**src/rtl/neuron_accumulator_if.sv**
```systemverilog
// Stream interface for the neuron accumulator. It carries the start/config
// inputs, the activation/weight beats, and the result strobe.
interface neuron_accumulator_if #(
    parameter int DATA_WIDTH  = 16,
    parameter int ACC_WIDTH   = 32,
    parameter int COUNT_WIDTH = 11
);
    logic                   start_in;
    logic [COUNT_WIDTH-1:0] num_inputs_in;
    logic [DATA_WIDTH-1:0]  bias_in;
    logic                   data_valid_in;
    logic [DATA_WIDTH-1:0]  activation_in;
    logic [DATA_WIDTH-1:0]  weight_in;
    logic                   data_ready_out;
    logic                   busy_out;
    logic                   acc_valid_out;
    logic [ACC_WIDTH-1:0]   acc_data_out;

    modport master (
        output start_in, num_inputs_in, bias_in, data_valid_in, activation_in, weight_in,
        input  data_ready_out, busy_out, acc_valid_out, acc_data_out
    );

    modport slave (
        input  start_in, num_inputs_in, bias_in, data_valid_in, activation_in, weight_in,
        output data_ready_out, busy_out, acc_valid_out, acc_data_out
    );
endinterface

```
**src/rtl/neuron_accumulator.sv**
```systemverilog
// Streaming signed MAC for one neuron: bias plus N activation*weight products.
// A registered product stage feeds a wrapping ACC_WIDTH accumulator.
module neuron_accumulator #(
    parameter int DATA_WIDTH  = 16,
    parameter int ACC_WIDTH   = 32,
    parameter int MAX_INPUTS  = 1024,
    parameter int COUNT_WIDTH = $clog2(MAX_INPUTS + 1)
) (
    input logic                 clk_in,
    input logic                 rst_in,
    neuron_accumulator_if.slave bus
);
    localparam int PROD_WIDTH = 2 * DATA_WIDTH;

    typedef enum logic [1:0] {IDLE, ACCUM, DRAIN, DONE} state_t;

    state_t                        state_q, state_d;
    logic [COUNT_WIDTH-1:0]        count_q;
    logic signed [PROD_WIDTH-1:0]  prod_q;
    logic                          prod_valid_q;
    logic signed [ACC_WIDTH-1:0]   acc_q;
    logic signed [ACC_WIDTH-1:0]   acc_sum;
    logic signed [ACC_WIDTH-1:0]   result_q;
    logic signed [DATA_WIDTH-1:0]  act_s, wt_s, bias_s;
    logic                          start_ok, accept, last_beat;

    assign act_s     = bus.activation_in;
    assign wt_s      = bus.weight_in;
    assign bias_s    = bus.bias_in;
    assign start_ok  = (state_q == IDLE) && bus.start_in;
    assign accept    = (state_q == ACCUM) && bus.data_valid_in;
    assign last_beat = accept && (count_q == COUNT_WIDTH'(1));
    // Bubbles leave prod_valid_q low, so they add nothing to the sum.
    assign acc_sum   = prod_valid_q ? acc_q + ACC_WIDTH'(prod_q) : acc_q;

    // NOTE: sequential state uses non-blocking (<=) so every register samples pre-edge values.
    always_ff @(posedge clk_in) begin
        if (rst_in) state_q <= IDLE;
        else        state_q <= state_d;
    end

    // NOTE: every always_comb output gets a default first; a missed branch would otherwise infer a latch.
    always_comb begin
        state_d            = state_q;
        bus.data_ready_out = 1'b0;
        bus.busy_out       = 1'b1;
        bus.acc_valid_out  = 1'b0;
        case (state_q)
            IDLE: begin
                bus.busy_out = 1'b0;
                if (bus.start_in)
                    state_d = (bus.num_inputs_in == '0) ? DRAIN : ACCUM;
            end
            ACCUM: begin
                bus.data_ready_out = 1'b1;
                if (last_beat) state_d = DRAIN;
            end
            DRAIN: state_d = DONE;
            DONE: begin
                bus.acc_valid_out = 1'b1;
                state_d           = IDLE;
            end
            default: state_d = IDLE;
        endcase
    end

    always_ff @(posedge clk_in) begin
        if (rst_in) begin
            count_q      <= '0;
            prod_q       <= '0;
            prod_valid_q <= 1'b0;
            acc_q        <= '0;
            result_q     <= '0;
        end else begin
            prod_valid_q <= accept;
            if (accept) begin
                prod_q  <= PROD_WIDTH'(act_s) * PROD_WIDTH'(wt_s);
                count_q <= count_q - COUNT_WIDTH'(1);
            end
            if (start_ok) begin
                acc_q   <= ACC_WIDTH'(bias_s);
                count_q <= bus.num_inputs_in;
            end else begin
                acc_q <= acc_sum;
            end
            // The final product is still in flight during DRAIN; fold it in as the result is captured.
            if (state_q == DRAIN) result_q <= acc_sum;
        end
    end

    assign bus.acc_data_out = result_q;

endmodule

```
**src/flat_wrapper.sv**
```systemverilog
// flat-port wrapper written by rule: the top's interface ports become plain ports
module neuron_accumulator_flat 
#(
    parameter int DATA_WIDTH  = 16,
    parameter int ACC_WIDTH   = 32,
    parameter int MAX_INPUTS  = 1024,
    parameter int COUNT_WIDTH = $clog2(MAX_INPUTS + 1)
)
  (clk_in, rst_in, bus_start_in, bus_num_inputs_in, bus_bias_in, bus_data_valid_in, bus_activation_in, bus_weight_in, bus_data_ready_out, bus_busy_out, bus_acc_valid_out, bus_acc_data_out);
  neuron_accumulator_if #(.DATA_WIDTH(DATA_WIDTH), .ACC_WIDTH(ACC_WIDTH), .COUNT_WIDTH(COUNT_WIDTH)) bus_i ();
  input logic clk_in;
  input logic rst_in;
  input wire logic [$bits(bus_i.start_in)-1:0] bus_start_in;
  input wire logic [$bits(bus_i.num_inputs_in)-1:0] bus_num_inputs_in;
  input wire logic [$bits(bus_i.bias_in)-1:0] bus_bias_in;
  input wire logic [$bits(bus_i.data_valid_in)-1:0] bus_data_valid_in;
  input wire logic [$bits(bus_i.activation_in)-1:0] bus_activation_in;
  input wire logic [$bits(bus_i.weight_in)-1:0] bus_weight_in;
  output wire logic [$bits(bus_i.data_ready_out)-1:0] bus_data_ready_out;
  output wire logic [$bits(bus_i.busy_out)-1:0] bus_busy_out;
  output wire logic [$bits(bus_i.acc_valid_out)-1:0] bus_acc_valid_out;
  output wire logic [$bits(bus_i.acc_data_out)-1:0] bus_acc_data_out;
  assign bus_i.start_in = bus_start_in;
  assign bus_i.num_inputs_in = bus_num_inputs_in;
  assign bus_i.bias_in = bus_bias_in;
  assign bus_i.data_valid_in = bus_data_valid_in;
  assign bus_i.activation_in = bus_activation_in;
  assign bus_i.weight_in = bus_weight_in;
  assign bus_data_ready_out = bus_i.data_ready_out;
  assign bus_busy_out = bus_i.busy_out;
  assign bus_acc_valid_out = bus_i.acc_valid_out;
  assign bus_acc_data_out = bus_i.acc_data_out;
  neuron_accumulator #(.DATA_WIDTH(DATA_WIDTH), .ACC_WIDTH(ACC_WIDTH), .MAX_INPUTS(MAX_INPUTS), .COUNT_WIDTH(COUNT_WIDTH)) u_core (.clk_in(clk_in), .rst_in(rst_in), .bus(bus_i));
endmodule
```
**config.mk**
```make
export PLATFORM = asap7
export DESIGN_NAME = neuron_accumulator_flat
export DESIGN_NICKNAME = d
export VERILOG_FILES = /design/src/rtl/neuron_accumulator_if.sv /design/src/rtl/neuron_accumulator.sv /design/src/flat_wrapper.sv
export SDC_FILE = /design/constraint.sdc
export NUM_CORES = 1
export LEC_CHECK = 0
export BUFFER_PORTS_ARGS = -buffer_cell BUFx2_ASAP7_75t_R
export CORE_ASPECT_RATIO = 1.75
export CORE_MARGIN = 1
export CORE_UTILIZATION = 63
export CORNER = BC
export DETAILED_ROUTE_END_ITERATION = 10
export PLACE_DENSITY = 0.84
export SLEW_MARGIN = 20
export SYNTH_ARGS = -nofsm -noshare
export SYNTH_HDL_FRONTEND = slang
export SYNTH_SLANG_ARGS = --single-unit
```
**constraint.sdc**
```tcl
# times in ps, capacitances in fF
create_clock -name clk_in -period 940 [get_ports clk_in]
set_clock_uncertainty 15 [all_clocks]
set_input_delay 141 -clock clk_in [delete_from_list [all_inputs] [get_ports clk_in]]
set_output_delay 141 -clock clk_in [all_outputs]
set_load 1 [all_outputs]
```
==> flow_summary.json, run 1 <==
{
  "insertion_delay_ps": 44,
  "postSynth.topFlopCell": "DFFHQNx1",
  "postCtsSetupBuffers": 0,
  "cts.sinks": 110,
  "grtUsageTotal_pct": 12.3,
  "routed_wirelength_um": 4750,
  "cts_tree": "done",
  "crit_required_ps": 958,
  "seq_area_um2": 32.1,
  "end_kind": "register",
  "seqPwrFrac_pct": 7.2,
  "cp.depth": 24,
  "fin_total_pwr_mw": 3.54,
  "coreArea_um2": 386,
  "maxCapViolCount": 0,
  "fillers": 1951,
  "hp-class": "reg2reg",
  "h-tree-depth": 3,
  "path_class": "in2reg",
  "final_cells": 2374,
  "dp_cells": 2358,
  "syn_area_um2": 247,
  "ys_ff_latch": 110,
  "r2r_end": "u_core.count_q[9]$_SDFFE_PP0P_",
  "fmax_mhz": 1260,
  "synthesis.nets": 2487,
  "row_count": 96,
  "vias_per_cell": 7.02,
  "grt_start_max_net_pins": 60,
  "finalSetupTns_ps": 0,
  "max_stage_delay_ps": 69,
  "ctsResizeCount": 0,
  "drt_first_iter_violations": 455,
  "synth_common_cells": "INVx1 (459), AND2x2 (315), FAx1 (236)",
  "period_minus_slack_ps": 795,
  "final_max_slew_viol_count": 0,
  "drc": 0,
  "dpl.hpwl_um": 4070,
  "reg2reg_from": "u_core.state_q[0]$_SDFFE_PP0P_",
  "yosysTopAreaCellShare_pct": 19.5,
  "die_y_um": 28.2,
  "multi_input_area_um2": 186,
  "start_kind": "input pin",
  "cts_buffers": 9,
  "synth_cell_types": 43,
  "nets": 2476,
  "crit_top_cell": "FAx1",
  "slew_headroom_pct": 30.2,
  "finalHoldViolations": 0,
  "crit_slowest_cell": "FAx1",
  "cts_root_buf": "BUFx8",
  "r2r_cells": 9,
  "start_util_pct": 64.0,
  "yosysWarnings": 1,
  "ctsHoldBuffers": 0,
  "p_leak_nw": 187,
  "critical-path-top-delay-family": "adder cells",
  "crit_end": "u_core.prod_q[28]$_SDFFE_PP0P_",
  "asyncSetResetFlopFracSynth_pct": 0,
  "synthToLayoutAreaGrowth_pct": 2.41,
  "antenna_cells": 0,
  "io-pin-count": 98,
  "synth.most_common_cell": "INVx1",
  "worst_pin_slew_ps": 223,
  "avgRoutedWirePerCell_um": 2.00,
  "cp-startpoint": "bus_weight_in[1]",
  "fin_crit_sh_pct": 84.5,
  "whs_ps": 26.2,
  "ys_seq_area_share_pct": 13.0,
  "die-area_um2": 479,
  "clkPwrFrac_pct": 3.2,
  "cts.path.max_buffers": 2,
  "internal_power_mw": 1.92,
  "r2r_slack_ps": 548,
  "antenna_left": 0,
  "syn_inst": 2188,
  "setup_viol": 0,
  "grt_pass1_vias": 16900,
  "status": "completed",
  "synth_area_leader_cell": "FAx1",
  "avgSynthCellArea_um2": 0.113,
  "dr_total_vias": 16700,
  "io_buffers": 97,
  "vdd_drop_max_v": 0.00680,
  "cellPowerDensity_mw_per_mm2": 14000,
  "grt_pass1_wl_um": 7790,
  "rsz0062_at_grt": "false",
  "drive_gt1_share_pct": 40.5,
  "path_cells": "BUFx2 -> AND2x2 -> FAx1 -> INVx1 -> XNOR2x2 -> AND3x1 -> NOR2x1 -> FAx1 -> INVx1 -> FAx1 -> FAx1 -> INVx1 -> FAx1 -> FAx1 -> MAJx2 -> MAJx2 -> AO221x1 -> AO22x1 -> OA21x2 -> OA222x2 -> OA31x2 -> OA21x2 -> OA211x2 -> AOI211x1",
  "ys_top_cells_by_area": "FAx1 (19%), DFFHQNx1 (13%), AND2x2 (11%)",
  "combPwrFrac_pct": 89.7,
  "crit_arrival_ps": 813,
  "clkTransAtPathRegs_ps": 15,
  "path_buf_inv": 4,
  "grt_overflow": 0,
  "firstDrtPassIters": 4,
  "die_x_um": 17.0,
  "postLayoutCoreUtil_pct": 65.5,
  "switching_power_mw": 1.62,
  "p_sw_share_pct": 45.8,
  "place_congestion": 0.631,
  "critPathMaxFanout": 23
}
## kinds of logic after synthesis
kind of cell / after synthesis / share of synthesized area, %
xor gates and xnor gates: 213 / 13.8
adders and majority gates: 300 / 22.9
AOI/OAI and AO/OA: 296 / 13.6
buffers and inverters: 582 / 11.8
and+or+nand+nor: 687 / 24.9
DFF: 110 / 13.0
## routing by layer
layer,global-route usage (%),vias to the layer above,wire [µm]
M1,-,6187,-
M2,22.7,9486,1350
M3,31.1,880,2890
M4,1.89,98,378
M5,2.53,5,126
M6,0,2,1
M7,0.0815,-,3
## registers in the layout (all words and copies together) (netlist names)
| name | cells |
|---|---|
| u_core.prod_q | 32 |
| u_core.prod_valid_q | 1 |
| u_core.count_q | 11 |
| u_core.acc_q | 32 |
| u_core.bus.acc_data_out | 32 |
| u_core.state_q | 2 |
## through the flow
step | cell area [µm²] | worst slack [ps]
after floorplan | 247 | 150
after global placement | 251 | 119
after detailed placement | 251 | 105
after CTS | 253 | 155
after global routing | 253 | 132
final | 253 | 145
## worst min-delay path by stage
stage,slack (ps),startpoint,to,cells past startpoint
after global placement,26,u_core.bus.acc_data_out[18]$_SDFFE_PP0P_,u_core.bus.acc_data_out[18]$_SDFFE_PP0P_,1
final,26,u_core.bus.acc_data_out[18]$_SDFFE_PP0P_,u_core.bus.acc_data_out[18]$_SDFFE_PP0P_,1
after floorplan,24,u_core.bus.acc_data_out[18]$_SDFFE_PP0P_,u_core.bus.acc_data_out[18]$_SDFFE_PP0P_,1
after detailed placement,25,u_core.bus.acc_data_out[18]$_SDFFE_PP0P_,u_core.bus.acc_data_out[18]$_SDFFE_PP0P_,1
after CTS,26,u_core.bus.acc_data_out[18]$_SDFFE_PP0P_,u_core.bus.acc_data_out[18]$_SDFFE_PP0P_,1
after global routing,28,u_core.bus.acc_data_out[18]$_SDFFE_PP0P_,u_core.bus.acc_data_out[18]$_SDFFE_PP0P_,1
## final cells by class
| class | count | area share [%] |
|---|---|---|
| Inverter | 460 | 7.96 |
| Clock buffer | 11 | 0.680 |
| Timing Repair Buffer | 100 | 2.90 |
| Multi-Input combinational cell | 1496 | 73.4 |
| Tap cell | 192 | 2.21 |
| Clock inverter | 5 | 0.167 |
| Sequential cell | 110 | 12.7 |
## worst reg2reg max path, stage by stage, from the launching register on
cell and delay [ps]:
DFFHQNx1 91, INVx1 26, AND3x1 93, AND3x1 40
AND3x1 28, AND3x1 27, AO21x1 25, OAI21x1 11
AO221x1 24, INVx1 7
## power groups by stage
stage | combinational (mW) | sequential [mW] | clock (mW)
after floorplan | 2.96 | 0.247 | 0
after global placement | 3.14 | 0.259 | 0
after detailed placement | 3.18 | 0.260 | 0
after CTS | 3.18 | 0.254 | 0.112
after global routing | 3.30 | 0.256 | 0.117
final | 3.18 | 0.254 | 0.112
## cells in the final DEF (no fill, tap or decap), types with 5 or more instances in the layout
master | Yosys | final
XNOR2x2 | 122 | 122
AOI21x1 | 32 | 32
NAND2x1 | 83 | 83
AOI211x1 | 10 | 10
NOR2x1 | 82 | 82
OAI21x1 | 24 | 24
AND4x1 | 16 | 16
AND2x2 | 315 | 315
DFFHQNx1 | 110 | 110
AND3x1 | 57 | 57
AND5x1 | 9 | 9
AO22x1 | 5 | 5
OA21x2 | 53 | 53
OR4x1 | 13 | 13
OR3x1 | 51 | 51
BUFx2 | 118 | 99
MAJx2 | 64 | 64
OR2x2 | 49 | 49
OA22x2 | 5 | 5
XOR2x2 | 88 | 88
FAx1 | 236 | 236
AO221x1 | 7 | 7
BUFx8 | 0 | 9
AO21x1 | 81 | 81
OA211x2 | 59 | 59
INVx1 | 459 | 459
Note: power is estimated with default switching activity, not from simulation.
==> run 2, diff against run 1 <==
--- a/config.mk
+++ b/config.mk
@@ -8,10 +8,10 @@
 export BUFFER_PORTS_ARGS = -buffer_cell BUFx2_ASAP7_75t_R
 export CORE_ASPECT_RATIO = 1.75
 export CORE_MARGIN = 1
-export CORE_UTILIZATION = 63
+export CORE_UTILIZATION = 57
 export CORNER = BC
 export DETAILED_ROUTE_END_ITERATION = 10
-export PLACE_DENSITY = 0.84
+export PLACE_DENSITY = 0.8
 export SLEW_MARGIN = 20
 export SYNTH_ARGS = -nofsm -noshare
 export SYNTH_HDL_FRONTEND = slang
==> constraint.sdc (replaced) <==
# times in ps, capacitances in fF
create_clock -name clk_in -period 728 [get_ports clk_in]
set_clock_uncertainty 15 [all_clocks]
set_input_delay 109.2 -clock clk_in [delete_from_list [all_inputs] [get_ports clk_in]]
set_output_delay 109.2 -clock clk_in [all_outputs]
set_load 1 [all_outputs]
==> run 2 against run 1 <==
- register-to-register slack got worse by 220 ps
- combinational power up 29%
- die area up 9.5%
- wire length rose by 2.7%
- hold slack better by 0.44 ps
- count of clock-buffer cells in the layout decreased by 1
- global-route usage decreased by 0.73 points
- clock power up 56%
- worst setup slack worse by 100 ps
- critical path type unchanged
- critical endpoint unchanged
- highest routed layer is now M5
==> flow_summary.json, run 2 (synthesis results as in run 1) <==
{
  "vdd_drop_max_v": 0.00819,
  "grtUsageTotal_pct": 11.6,
  "path_buf_inv": 4,
  "cellPowerDensity_mw_per_mm2": 17800,
  "p_leak_nw": 191,
  "io-pin-count": 98,
  "crit_required_ps": 747,
  "final_max_slew_viol_count": 0,
  "fin_crit_sh_pct": 93.8,
  "pre_cts_slack_ps": -3.38,
  "fmax_mhz": 1460,
  "fin_total_pwr_mw": 4.61,
  "setup_viol": 0,
  "status": "completed",
  "path_class": "in2reg",
  "combPwrFrac_pct": 89.1,
  "rsz0062_at_grt": "false",
  "max_stage_delay_ps": 63,
  "seqPwrFrac_pct": 7.1,
  "insertion_delay_ps": 45,
  "mostFrequentLayoutCell": "INVx1",
  "path_cells": "BUFx2 -> AND2x2 -> FAx1 -> INVx1 -> FAx1 -> XOR2x2 -> FAx1 -> INVx1 -> FAx1 -> INVx1 -> FAx1 -> XNOR2x2 -> OR3x1 -> AO221x1 -> AO22x2 -> OA21x2 -> OA222x2 -> OA31x2 -> OA21x2 -> OA211x2 -> AOI211x1",
  "whs_ps": 26.6,
  "nets": 2518,
  "h-tree-depth": 3,
  "critPathMaxFanout": 17,
  "cts.sinks": 110,
  "grt_start_max_net_pins": 88,
  "drt_first_iter_violations": 377,
  "crit_top_cell": "FAx1",
  "antenna_cells": 0,
  "avgRoutedWirePerCell_um": 2.01,
  "vias_per_cell": 6.95,
  "io_buffers": 97,
  "start_kind": "input pin",
  "finalHoldViolations": 0,
  "slew_headroom_pct": 24.0,
  "internal_power_mw": 2.53,
  "ctsHoldBuffers": 0,
  "grt_pass1_wl_um": 8030,
  "row_count": 101,
  "cts_buffers": 9,
  "place_congestion": 0.592,
  "dr_total_vias": 16900,
  "die_x_um": 17.7,
  "postLayoutCoreUtil_pct": 60.5,
  "critical-path-top-delay-family": "adder cells",
  "dpl-instance-area_um2": 255,
  "drive_gt1_share_pct": 41.8,
  "coreArea_um2": 427,
  "cts_root_buf": "BUFx8",
  "cts.path.max_buffers": 2,
  "die-area_um2": 524,
  "layout_common_cells": "INVx1 (458), AND2x2 (315), FAx1 (236)",
  "clkPwrFrac_pct": 3.8,
  "setup_ws_ps": 45.2,
  "dpl.hpwl_um": 4220,
  "final_area_um2": 259,
  "end_kind": "register",
  "antenna_left": 0,
  "routed_wirelength_um": 4880,
  "drc": 0,
  "clkTransAtPathRegs_ps": 17,
  "p_sw_share_pct": 45.2,
  "grt_pass1_vias": 16800,
  "start_util_pct": 57.9,
  "switching_power_mw": 2.08,
  "crit_slowest_cell": "FAx1",
  "period_minus_slack_ps": 683,
  "grt_overflow": 0,
  "maxCapViolCount": 0,
  "ctsResizeCount": 0,
  "crit_arrival_ps": 702,
  "fillers": 2279,
  "die_y_um": 29.5,
  "cts_tree": "done",
  "worst_pin_slew_ps": 243,
  "hp-class": "reg2reg",
  "synthToLayoutAreaGrowth_pct": 4.61,
  "postCtsSetupBuffers": 0,
  "firstDrtPassIters": 4
}
## run 2: cell type report
cell class | instances | area [µm²] | area share, %
Timing Repair Buffer | 142 | 11.3 | 4.37
Inverter | 460 | 20.2 | 7.80
Multi-Input combinational cell | 1496 | 186 | 71.9
Tap cell | 202 | 5.89 | 2.28
Clock inverter | 6 | 1.28 | 0.496
Sequential cell | 110 | 32.1 | 12.4
Clock buffer | 10 | 2.01 | 0.778
## run 2: power by group through the flow
stage | clock network, mW | logic (mW) | registers (mW)
finish | 0.175 | 4.11 | 0.328
global route | 0.182 | 4.29 | 0.330
CTS | 0.176 | 4.12 | 0.328
detailed placement | 0 | 4.12 | 0.336
global placement | 0 | 4.07 | 0.335
floorplan | 0 | 3.83 | 0.318
## run 2: per-stage QoR
step	TNS, ps	cells
6_report	0	2426
5_1_grt	0	2426
4_1_cts	0	2426
3_5_place_dp	-3.38	2410
3_3_place_gp	0	2410
2_1_floorplan	0	2188
## run 2: final timing paths
kind	cells past startpoint	start	end	slack, ps
worst max-delay path	21	bus_weight_in[9]	u_core.prod_q[28]$_SDFFE_PP0P_	45
worst min-delay path	1	u_core.bus.acc_data_out[18]$_SDFFE_PP0P_	u_core.bus.acc_data_out[18]$_SDFFE_PP0P_	27
worst max register to register	9	u_core.state_q[0]$_SDFFE_PP0P_	u_core.count_q[9]$_SDFFE_PP0P_	332
worst min register to register	1	u_core.bus.acc_data_out[18]$_SDFFE_PP0P_	u_core.bus.acc_data_out[18]$_SDFFE_PP0P_	27
## run 2: worst reg2reg max path, stage delays in order, from the launching register on
cell and delay, ps:
DFFHQNx1 90, INVx1 27, AND3x1 95, AND3x1 40
AND3x1 29, AND3x1 28, AO21x1 26, OAI21x1 11
AO221x1 24, INVx1 7
## run 2: per-layer routing
layer	vias up	wire length, µm	global-route usage, %
M1	6273	-	-
M2	9638	1460	21.9
M3	863	2950	29.2
M4	83	337	1.41
M5	0	130	2.50
M6	0	0	0
M7	-	0	0
==> run 3, diff against run 2 <==
--- a/config.mk
+++ b/config.mk
@@ -11,6 +11,7 @@
 export CORE_UTILIZATION = 57
 export CORNER = BC
 export DETAILED_ROUTE_END_ITERATION = 10
+export GPL_TIMING_DRIVEN = 0
 export PLACE_DENSITY = 0.8
 export SLEW_MARGIN = 20
 export SYNTH_ARGS = -nofsm -noshare
==> run 3 against run 2 <==
- combinational power grew 3%
- worst setup slack worse by 24 ps
- first-iteration DRC count increased by 7.2%
- via count is 2.0% higher
- count of clock-buffer cells in the layout stayed put
- global-route usage increased by 1.1 points
- die area is the same
- fmax decreased by 3.4%
- final cell count increased by 3.1%
- wire length is 8.7% higher
- flip-flop and latch count unchanged
- hold slack worse by 0.62 ps
==> flow_summary.json, run 3 (synthesis results as in run 1) <==
{
  "status": "completed",
  "whs_ps": 26.0,
  "layout_common_cells": "INVx1 (459), AND2x2 (315), FAx1 (236)",
  "switching_power_mw": 2.13,
  "grt_overflow": 0,
  "setup_viol": 0,
  "ctsHoldBuffers": 0,
  "mostFrequentLayoutCell": "INVx1",
  "grtUsageTotal_pct": 12.6,
  "fillers": 2173,
  "r2r_slack_ps": 325,
  "io_buffers": 80,
  "avgRoutedWirePerCell_um": 2.12,
  "p_sw_share_pct": 45.0,
  "finalHoldViolations": 0,
  "drive_gt1_share_pct": 43.6,
  "routed_wirelength_um": 5300,
  "io-pin-count": 98,
  "setup_ws_ps": 21.5,
  "slew_headroom_pct": 68.1,
  "drt_first_iter_violations": 404,
  "vdd_drop_max_v": 0.00803,
  "start_kind": "input pin",
  "place_congestion": 0.633,
  "clkTransAtPathRegs_ps": 16,
  "reg2reg_from": "u_core.prod_q[0]$_SDFFE_PP0P_",
  "maxCapViolCount": 0,
  "critical-path-top-delay-family": "adder cells",
  "r2r_cells": 14,
  "die-area_um2": 524,
  "cts.sinks": 110,
  "vias_per_cell": 6.88,
  "clkPwrFrac_pct": 3.3,
  "crit_top_cell": "FAx1",
  "period_minus_slack_ps": 707,
  "crit_required_ps": 746,
  "fin_crit_sh_pct": 97.1,
  "postLayoutCoreUtil_pct": 61.6,
  "pre_cts_slack_ps": -83.9,
  "grt_start_max_net_pins": 20,
  "path_cells": "BUFx2 -> BUFx6f -> BUFx6f -> AND2x2 -> FAx1 -> INVx1 -> FAx1 -> FAx1 -> FAx1 -> INVx1 -> FAx1 -> INVx1 -> FAx1 -> BUFx3 -> XNOR2x2 -> OR3x1 -> AO221x1 -> AO22x2 -> OA21x2 -> OA222x2 -> OA31x2 -> OA21x2 -> OA211x2 -> AOI211x1",
  "combPwrFrac_pct": 90.0,
  "insertion_delay_ps": 45,
  "internal_power_mw": 2.60,
  "start_util_pct": 57.9,
  "grt_pass1_vias": 17600,
  "p_leak_nw": 195,
  "worst_pin_slew_ps": 102,
  "fmax_mhz": 1420,
  "path_buf_inv": 7,
  "grt_pass1_wl_um": 8580,
  "crit_slowest_cell": "FAx1",
  "seqPwrFrac_pct": 6.7,
  "fin_total_pwr_mw": 4.73,
  "synthToLayoutAreaGrowth_pct": 6.53,
  "cp-startpoint": "bus_weight_in[1]",
  "crit_arrival_ps": 725,
  "critPathMaxFanout": 10,
  "dr_total_vias": 17200,
  "cts_buffers": 9,
  "path_class": "in2reg",
  "die_y_um": 29.5,
  "crit_end": "u_core.prod_q[28]$_SDFFE_PP0P_",
  "dpl.hpwl_um": 4790,
  "hp-class": "reg2reg",
  "r2r_end": "u_core.bus.acc_data_out[29]$_SDFFE_PP0P_",
  "coreArea_um2": 427,
  "cp.depth": 24,
  "antenna_cells": 0,
  "cts_tree": "done",
  "drc": 0,
  "final_max_slew_viol_count": 0,
  "h-tree-depth": 3,
  "die_x_um": 17.7,
  "nets": 2592,
  "rsz0062_at_grt": "true",
  "end_kind": "register",
  "firstDrtPassIters": 4,
  "max_stage_delay_ps": 58,
  "row_count": 101,
  "antenna_left": 0,
  "cellPowerDensity_mw_per_mm2": 18000,
  "cts.path.max_buffers": 2,
  "cts_root_buf": "BUFx8"
}
==> run 3: power by group through the flow <==
stage                     Clock, mW  Sequential, mW  Combinational, mW
after floorplan                   0           0.318               3.83
after global placement            0           0.323               4.09
after detailed placement          0           0.324               4.13
after CTS                     0.155           0.316               4.16
after global routing          0.161           0.318               4.44
final                         0.154           0.316               4.25
==> run 3: through the flow <==
stage | TNS [ps] | instances | area [µm²]
4_1_cts | 0 | 2490 | 262
6_report | 0 | 2500 | 263
2_1_floorplan | 0 | 2188 | 247
5_1_grt | -6.20 | 2500 | 263
3_5_place_dp | -694 | 2470 | 259
3_3_place_gp | -607 | 2470 | 259
==> run 3: worst min path at each step <==
stage / endpoint / startpoint / cells past startpoint / slack [ps]
floorplan: u_core.bus.acc_data_out[18]$_SDFFE_PP0P_ / u_core.bus.acc_data_out[18]$_SDFFE_PP0P_ / 1 / 24
finish: u_core.bus.acc_data_out[18]$_SDFFE_PP0P_ / u_core.bus.acc_data_out[18]$_SDFFE_PP0P_ / 1 / 26
detailed placement: u_core.bus.acc_data_out[18]$_SDFFE_PP0P_ / u_core.bus.acc_data_out[18]$_SDFFE_PP0P_ / 1 / 26
global placement: u_core.bus.acc_data_out[18]$_SDFFE_PP0P_ / u_core.bus.acc_data_out[18]$_SDFFE_PP0P_ / 1 / 26
CTS: u_core.bus.acc_data_out[18]$_SDFFE_PP0P_ / u_core.bus.acc_data_out[18]$_SDFFE_PP0P_ / 1 / 26
global route: u_core.bus.acc_data_out[18]$_SDFFE_PP0P_ / u_core.bus.acc_data_out[18]$_SDFFE_PP0P_ / 1 / 27
==> run 3: worst reg2reg max path, stage by stage (launching register included) <==
cell and delay (ps):
DFFHQNx1 53, NOR2x1 18, FAx1 24, INVx1 16, FAx1 24, MAJx2 27
OAI21x1 17, AOI211x1 30, OA211x2 36, OR4x1 27, AND3x2 17, OA21x2 19
XOR2x2 30, AND5x1 31, OR4x1 12
==> run 3: cell type report <==
| type | count | area (µm²) | share of cell area, % |
|---|---|---|---|
| multi-input combinational | 1496 | 186 | 70.6 |
| sequential | 110 | 32.1 | 12.2 |
| inverter | 460 | 20.1 | 7.65 |
| buffer | 115 | 8.94 | 3.40 |
| timing repair buffer | 101 | 7.67 | 2.91 |
| tap | 202 | 5.89 | 2.24 |
| clock buffer | 10 | 1.65 | 0.626 |
| clock inverter | 6 | 1.08 | 0.410 |
==> run 3: repair_timing <==
item,4_1_cts,5_1_grt
setup buffers,5,16
gates resized for setup,1,3
endpoints found under the setup margin,5,10
pin swaps,5,16
gates cloned,0,0
==> run 3: routing by layer <==
layer  track usage [%]  wire [µm]
M2                21.8       1430
M6                   0          0
M3                32.7       3240
M7                   0          0
M5                4.43        246
M4                1.35        386
